==> src/rtl/mem_port_arbiter.sv <==
// mem_port_arbiter
//   Shares one single-ported memory between the fetch stage (IF, read-only)
//   and the data stage (D, load/store). One access is in flight at a time;
//   read latency is absorbed in WAIT and the result is returned with a
//   one-cycle Grant/Done pulse. Stall gates the CPU pipeline while either
//   requester is waiting.
//
//   Ports
//     Clock, Reset        rising-edge clock, async active-low reset
//     IF_Req/Addr         fetch request (level, held until IF_Grant)
//     IF_Grant/RData      fetch complete pulse and fetched word (held)
//     D_Req/Write/ByteSel/Addr/WData   data request (held until D_Done)
//     D_Done/RData        data complete pulse and load word (held)
//     Mem_*               memory macro port
//     Stall               (IF_Req & ~IF_Grant) | (D_Req & ~D_Done)
//     Perf_IF/D/Stall     event counters, present only with ARB_PERF_EN
//
//   Build option: define ARB_PERF_EN to synthesise the three perf counters;
//   without it the Perf_* ports read 0.
//
//   Parameter ranges: MEM_LAT 1..4, STARVE_MAX 1..15.
module mem_port_arbiter #(
  parameter int ADDR_W     = 32,
  parameter int DATA_W     = 32,
  parameter int MEM_LAT    = 1,
  parameter int STARVE_MAX = 4
) (
  input  logic              Clock,
  input  logic              Reset,
  input  logic              IF_Req,
  input  logic [ADDR_W-1:0] IF_Addr,
  output logic              IF_Grant,
  output logic [DATA_W-1:0] IF_RData,
  input  logic              D_Req,
  input  logic              D_Write,
  input  logic [1:0]        D_ByteSel,
  input  logic [ADDR_W-1:0] D_Addr,
  input  logic [DATA_W-1:0] D_WData,
  output logic              D_Done,
  output logic [DATA_W-1:0] D_RData,
  output logic              Mem_En,
  output logic              Mem_We,
  output logic [1:0]        Mem_ByteSel,
  output logic [ADDR_W-1:0] Mem_Addr,
  output logic [DATA_W-1:0] Mem_WData,
  input  logic [DATA_W-1:0] Mem_RData,
  output logic              Stall,
  output logic [31:0]       Perf_IF,
  output logic [31:0]       Perf_D,
  output logic [31:0]       Perf_Stall
);

  typedef enum logic [1:0] {IDLE, ISSUE, WAIT, RESP} state_t;

  localparam logic [1:0] LAT_INIT   = 2'(MEM_LAT - 1);
  localparam logic [3:0] STARVE_LIM = 4'(STARVE_MAX);

  state_t            state, stateNext;
  logic              winD;        // latched winner: 1 = data side, 0 = fetch
  logic [ADDR_W-1:0] addrQ;
  logic              weQ;
  logic [1:0]        bselQ;
  logic [DATA_W-1:0] wdataQ;
  logic [1:0]        waitCnt;
  logic [3:0]        starveCnt;
  logic [DATA_W-1:0] ifRDataQ, dRDataQ;

  logic ifReqEff, dReqEff, pickD, pickIf;

  // A requester currently receiving its pulse is not a new request.
  assign ifReqEff = IF_Req & ~IF_Grant;
  assign dReqEff  = D_Req  & ~D_Done;
  assign pickD    = dReqEff & (~ifReqEff | (starveCnt < STARVE_LIM));
  assign pickIf   = ~pickD & ifReqEff;

  // State register
  always_ff @(posedge Clock or negedge Reset) begin
    if (!Reset) state <= IDLE;
    else        state <= stateNext;
  end

  // Next-state logic
  always_comb begin
    stateNext = state;
    case (state)
      IDLE:  if (pickD | pickIf) stateNext = ISSUE;
      ISSUE: stateNext = weQ ? RESP : WAIT;
      WAIT:  if (waitCnt == 2'd0) stateNext = RESP;
      RESP:  stateNext = IDLE;
      default: stateNext = IDLE;
    endcase
  end

  // Payload latch, latency counter, read-data capture, starvation tracking.
  // Reset clears everything so a response in flight is simply dropped.
  always_ff @(posedge Clock or negedge Reset) begin
    if (!Reset) begin
      winD      <= 1'b0;
      addrQ     <= '0;
      weQ       <= 1'b0;
      bselQ     <= 2'b00;
      wdataQ    <= '0;
      waitCnt   <= 2'd0;
      starveCnt <= 4'd0;
      ifRDataQ  <= '0;
      dRDataQ   <= '0;
    end else begin
      case (state)
        IDLE: if (pickD | pickIf) begin
          winD  <= pickD;
          addrQ <= pickD ? D_Addr : IF_Addr;
          weQ   <= pickD & D_Write;
          bselQ <= pickD ? D_ByteSel : 2'b00;
          if (pickD) wdataQ <= D_WData;
          if (pickD && ifReqEff && starveCnt != 4'd15)
            starveCnt <= starveCnt + 4'd1;
        end
        ISSUE: waitCnt <= LAT_INIT;
        WAIT: begin
          if (waitCnt == 2'd0) begin
            if (winD) dRDataQ  <= Mem_RData;
            else      ifRDataQ <= Mem_RData;
          end else begin
            waitCnt <= waitCnt - 2'd1;
          end
        end
        RESP: if (!winD) starveCnt <= 4'd0;
        default: ;
      endcase
    end
  end

  assign IF_Grant    = (state == RESP) & ~winD;
  assign D_Done      = (state == RESP) &  winD;
  assign IF_RData    = ifRDataQ;
  assign D_RData     = dRDataQ;
  assign Mem_En      = (state == ISSUE);
  assign Mem_We      = (state == ISSUE) & weQ;
  assign Mem_ByteSel = bselQ;
  assign Mem_Addr    = addrQ;
  assign Mem_WData   = wdataQ;
  assign Stall       = (IF_Req & ~IF_Grant) | (D_Req & ~D_Done);

`ifdef ARB_PERF_EN
  logic [31:0] perfIf, perfD, perfStall;

  always_ff @(posedge Clock or negedge Reset) begin
    if (!Reset) begin
      perfIf    <= '0;
      perfD     <= '0;
      perfStall <= '0;
    end else begin
      if (IF_Grant) perfIf    <= perfIf + 32'd1;
      if (D_Done)   perfD     <= perfD + 32'd1;
      if (Stall)    perfStall <= perfStall + 32'd1;
    end
  end

  assign Perf_IF    = perfIf;
  assign Perf_D     = perfD;
  assign Perf_Stall = perfStall;
`else
  assign Perf_IF    = 32'd0;
  assign Perf_D     = 32'd0;
  assign Perf_Stall = 32'd0;
`endif

endmodule

==> config.mk <==
export PLATFORM = ihp-sg13g2
export DESIGN_NAME = mem_port_arbiter
export DESIGN_NICKNAME = d
export VERILOG_FILES = /design/src/rtl/mem_port_arbiter.sv
export SDC_FILE = /design/constraint.sdc
export NUM_CORES = 1
export LEC_CHECK = 0
export BUFFER_PORTS_ARGS = -buffer_cell sg13g2_buf_2
export CAP_MARGIN = 10
export CORE_UTILIZATION = 45
export DETAILED_ROUTE_END_ITERATION = 16
export PLACE_DENSITY_LB_ADDON = 0.2
export SKIP_LAST_GASP = 1
export SLEW_MARGIN = 10
export SYNTH_ARGS = -nofsm -noshare
export SYNTH_HDL_FRONTEND = slang
export SYNTH_SLANG_ARGS = --single-unit
export TNS_END_PERCENT = 50
==> constraint.sdc <==
create_clock -name Clock -period 1.5 [get_ports Clock]
set_clock_uncertainty 0.05 [all_clocks]
set_input_delay 0.3 -clock Clock [delete_from_list [all_inputs] [get_ports Clock]]
set_output_delay 0.3 -clock Clock [all_outputs]
set_load 0.1 [all_outputs]
==> results of run 1 <==
## logic make-up after synthesis
family / after synthesis
flops: 140
mux: 96
buf+inv: 177
compound gates: 110
simple gates: 62
xor+xnor: 1
other cells: 1
## placed cells by master, fill, tap and decap left out, drive strengths merged
master and n:
or2 2, a21o 5, nand4 1, nand3b 3, nand3 4, mux2 96, a22oi 34, nor2 4
nor2b 1, nor4 2, nand2 3, a21oi 34, dfrbpq 140, o21ai 37, and3 33, and2 6
xor2 1, buf 410, inv 50, tielo 96, nand2b 3
## worst max-delay path by stage
stage	start	end	slack, ns
floorplan	winD	Stall	-0.34
global placement	state[0]	IF_RData[24]	0.14
detailed placement	state[0]	IF_RData[21]	0.10
CTS	state[0]	Stall	-0.03
global route	winD	Stall	-0.01
finish	winD	Stall	0.04
## report_power, final
part | switching, W | internal (W)
logic | 0.00827 | 0.00267
clock network | 0.00131 | 0.00318
registers | 0.000650 | 0.00757
total | 0.0102 | 0.0134
## sequential cells by signal, indices dropped and copies added, names as in the netlist
register     count
state            2
weQ              1
Mem_ByteSel      2
Mem_Addr        32
IF_RData        32
waitCnt          2
Mem_WData       32
D_RData         32
winD             1
starveCnt        4
## metrics by stage
step                      setup slack [ns]  hold slack [ns]  cells  total power, W  util (%)
final                               0.0423           0.0636    965          0.0237      63.3
after global routing               -0.0103           0.0387    965          0.0244      63.3
after CTS                          -0.0252           0.0402    958          0.0237      62.9
after global placement               0.137            0.223    896          0.0190      56.5
after floorplan                     -0.338            0.212    682          0.0169         -
after detailed placement             0.103            0.232    896          0.0191      56.5
## worst reg2reg max path, delay by kind of cell, from the launching register on
family,cells,stage delay [ns]
buf+inv,4,0.47
mux,1,0.16
flops,1,0.19
simple gates,3,0.36
## Yosys cell counts, types with 2 or more instances
cell,number
a21o_1,5
a21oi_1,34
a22oi_1,34
and2_1,6
and3_1,33
buf_1,116
buf_16,3
buf_2,8
buf_4,9
buf_8,3
dfrbpq_1,140
inv_1,38
mux2_1,96
nand2_1,3
nand2b_1,3
nand3_1,4
nand3b_1,3
nor2_1,3
o21ai_1,37
or2_1,2
## final cells by class
cell class,instances,area (sq um),share of cell area [%]
Timing Repair Buffer,361,3370,20.7
Tie cell,96,697,4.29
Multi-Input combinational cell,269,3540,21.8
Sequential cell,140,6860,42.2
Inverter,38,209,1.28
Clock buffer,49,1500,9.26
Clock inverter,12,65.3,0.402
## routing by layer
layer / vias up / track usage (%) / routed length, microns
Metal1: 2689 / - / -
Metal2: 2389 / 23.6 / 15100
Metal3: 104 / 16.5 / 14000
Metal4: 0 / 0.445 / 658
Metal5: - / 0 / 0
## timing repair
action | 4_1_cts | 5_1_grt
resized for setup | 14 | 7
endpoints found under the setup margin | 5 | 17
pin swaps | 2 | 5
setup buffers | 3 | 7
==> reports/metrics.yaml, run 1 <==
outcome: "finished, violations left"
violations: "fanout limit"
rr_worst_depth: 8
insertion_delay_ns: 0.36
initial_core_util_pct: 46.2
period_needed_ns: 1.46
grt_antenna_before_repair: 0
first_pass_iters: 4
drc_errors: 0
yosys.area_share.xor_xnor_pct: 0.122
tightest_slew_ns: 0.382
io_pins: 366
num_vias: 5182
grt_use_total_pct: 9.94
diodes: 0
path_cells: "nand3b_1 -> inv_2 -> o21ai_1 -> buf_16"
fin_tns_setup_ns: 0
grt_max_degree: 17
hold_depth: 3
rrSetupSlack_ns: 0.15
hold_viol: 0
timing.fmax_ghz: 0.686
r2r_end: "Mem_WData[0]"
ys_warn_count: 1
core_area_sq_um: 25700
fp.dieH_microns: 197
synth-seq-cells: 140
grt_pass1_wl_microns: 43600
drtAntennaViolNets: 0
dp_hpwl_microns: 24200
finalInstanceArea_sq_um: 16200
setup_viol: 0
postCtsHoldBufs: 0
rsz0062_at_grt: "yes"
min_from: "IF_Addr[21]"
tap_cells: 0
synth_area_sq_um: 11900
syn_avg_cell_area_sq_um: 20.2
synth_comb_area_leader: "multiplexers"
nNetsFinal: 1090
via_per_inst: 5.37
critPathTopFamily: "compound AO/OA/AOI/OAI gates"
drv_fanout: 1
slew_violations: 0
die_area_sq_um: 38900
clkSinkCount: 140
syn_to_final_growth_pct: 37.0
critPathMaxFanout: 4
path_class: "reg -> out"
critPathRequiredTime_ns: 1.15
drv_cap: 0
synth_top_cell_area_share_pct: 57.8
vdd_ir_drop_max_mv: 9.75
cts_buffers: 49
drive_gt1_share_pct: 36.9
clk_path_buf_depth: 3
die_w_microns: 197
p_leak_nw: 727
clkTransAtPathRegs_ns: 0.03
cp-end-kind: "output port"
critical_path.max_stage_delay_ns: 0.25
drt_iter0_markers: 342
cp_slowest_cell: "o21ai_1"
hold_class: "in -> reg"
tritoncts: "done"
relSlewSlack_pct: 84.8
muxShareOfSynthArea_pct: 14.7
crit_buf_inv: 2
syn_inst: 587
critical_path_depth: 4
synth_area_leader_cell: "dfrbpq_1"
root_buffer: "buf_8"
r2r-start: "winD"
min_to: "Mem_Addr[21]"
routed_wl_microns: 29700
yosysSeqAreaShare_pct: 57.8
grt_pass1_vias: 5795
dpl_cell_area_sq_um: 14500
row_count: 42
yosys.area_share.simple_pct: 5.91
ys_types: 27
io_buffers: 269
post_drt_wl_per_cell_microns: 30.8
synth_compound_area_share_pct: 9.08
cts_max_level: 5
nFillCells: 1258
grt-ovfl-total: 0
gp_congestion: 0.655
synth_area_leaders: "dfrbpq_1 58%, mux2_1 15%, buf_1 7.1%"
cp.arrival_ns: 1.11
p_per_area_nw_per_um2: 1460
finalCritPeriodShare_pct: 97.2
synthFlopType: "dfrbpq_1"
start_kind: "flip-flop"
No activity file was read; power rests on OpenSTA's default activity.
==> run 2: changes to the inputs <==
- REMOVE_ABC_BUFFERS: default -> 1
==> reports/metrics.yaml, run 2 (same netlist as run 1, synthesis figures left out) <==
path_class: "reg -> reg"
rrSetupSlack_ns: 0.05
clkTransAtPathRegs_ns: 0.02
relSlewSlack_pct: 89.6
gp_congestion: 0.685
start_kind: "flip-flop"
drv_cap: 0
tap_cells: 0
drtAntennaViolNets: 0
num_vias: 5155
drv_fanout: 1
drc_errors: 0
grt_pass1_wl_microns: 43200
r2r-start: "winD"
fp.dieH_microns: 197
row_count: 42
syn_to_final_growth_pct: 36.9
outcome: "finished, violations left"
postCtsHoldBufs: 0
insertion_delay_ns: 0.37
routed_wl_microns: 29600
critPathRequiredTime_ns: 1.70
via_per_inst: 5.33
min_to: "Mem_Addr[0]"
slew_violations: 0
vdd_ir_drop_max_mv: 18.4
r2r_end: "Mem_WData[21]"
p_per_area_nw_per_um2: 1460
cts_max_level: 5
timing.fmax_ghz: 0.690
post_drt_wl_per_cell_microns: 30.6
place_inst: 902
cp-end-kind: "flip-flop"
min_from: "IF_Addr[0]"
clkSinkCount: 140
power_w: 0.0236
io_pins: 366
rsz0062_at_grt: "yes"
final_cell_mix: "284 x buf_2, 137 x dfrbpq_1, 96 x mux2_1, 96 x tielo, 68 x buf_1"
fin_tns_setup_ns: 0
drt_iter0_markers: 316
dpl_cell_area_sq_um: 14600
setup_viol: 0
final_common_cell: "buf_2"
cts_buffers: 49
critPathMaxFanout: 8
instances_no_fill: 968
die_area_sq_um: 38900
dp_hpwl_microns: 24100
hold_class: "in -> reg"
initial_core_util_pct: 46.2
root_buffer: "buf_8"
core_area_sq_um: 25700
rr_worst_depth: 7
die_w_microns: 197
first_pass_iters: 4
grt_max_degree: 17
tightest_slew_ns: 0.261
p_leak_nw: 730
period_needed_ns: 1.45
tritoncts: "done"
grt_pass1_vias: 5782
drive_gt1_share_pct: 36.5
grt-ovfl-total: 0
hold_viol: 0
clk_path_buf_depth: 3
io_buffers: 269
diodes: 0
finalInstanceArea_sq_um: 16200
grt_antenna_before_repair: 0
grt_use_total_pct: 9.83
cp.arrival_ns: 1.64
nNetsFinal: 1093
finalCritPeriodShare_pct: 96.6
hold_depth: 3
violations: "fanout limit"
[run 2: cell count changes in the layout (fill, tap and decap cells not counted)]
cell    delta
buf_2      +1
buf_1      +5
and2_1     +1
buf_8      -1
and2_2     -1
buf_4      -2
[run 2: repair_timing]
| action | 4_1_cts | 5_1_grt |
|---|---|---|
| pin swaps | 3 | 5 |
| gates resized for setup | 6 | 14 |
| endpoints found under the setup margin | 5 | 38 |
| setup buffers | 3 | 3 |
[run 2: worst max-delay path by stage]
stage	startpoint	endpoint	depth (start not counted)	slack, ns
global route	winD	Mem_WData[21]	7	-0.03
floorplan	state[0]	Mem_WData[0]	4	-1.60
CTS	winD	Stall	4	-0.03
global placement	IF_Req	Mem_Addr[4]	7	0.17
detailed placement	IF_Req	Mem_Addr[5]	7	0.09
finish	winD	Mem_WData[21]	7	0.05
[run 2: area by class of cell]
cell class / instances / area [sq um]
fill: 1235 / 9440
clock buffer: 49 / 1500
clock inverter: 12 / 65.3
multi-input combinational: 269 / 3540
timing repair buffer: 364 / 3360
inverter: 38 / 209
tie: 96 / 697
sequential: 140 / 6860
[run 2: critical path: stages (launching register included)]
cell	delay [ns]
dfrbpq_2	0.19
nand3b_1	0.16
buf_2	0.13
and3_1	0.12
nor4_2	0.20
buf_8	0.14
buf_2	0.15
mux2_1	0.19
[run 2: per-layer routing]
layer	GRT usage [%]	up-vias	wire length [microns]
Metal1	-	2692	-
Metal4	0	0	262
Metal2	23.0	2406	15000
Metal5	0	-	0
Metal3	16.9	57	14300
[run 2: per-stage QoR]
stage	worst slack, ns	utilization [%]	hold slack (ns)
finish	0.0513	63.2	0.0659
global route	-0.0346	63.2	0.0407
CTS	-0.0261	63.0	0.0329
floorplan	-1.60	-	0.212
detailed placement	0.0853	56.7	0.236
global placement	0.167	56.7	0.223
[run 2: power breakdown]
part           switching (W)  internal [W]
clock                0.00136       0.00318
combinational        0.00824       0.00265
sequential          0.000646       0.00757
total                 0.0102        0.0134
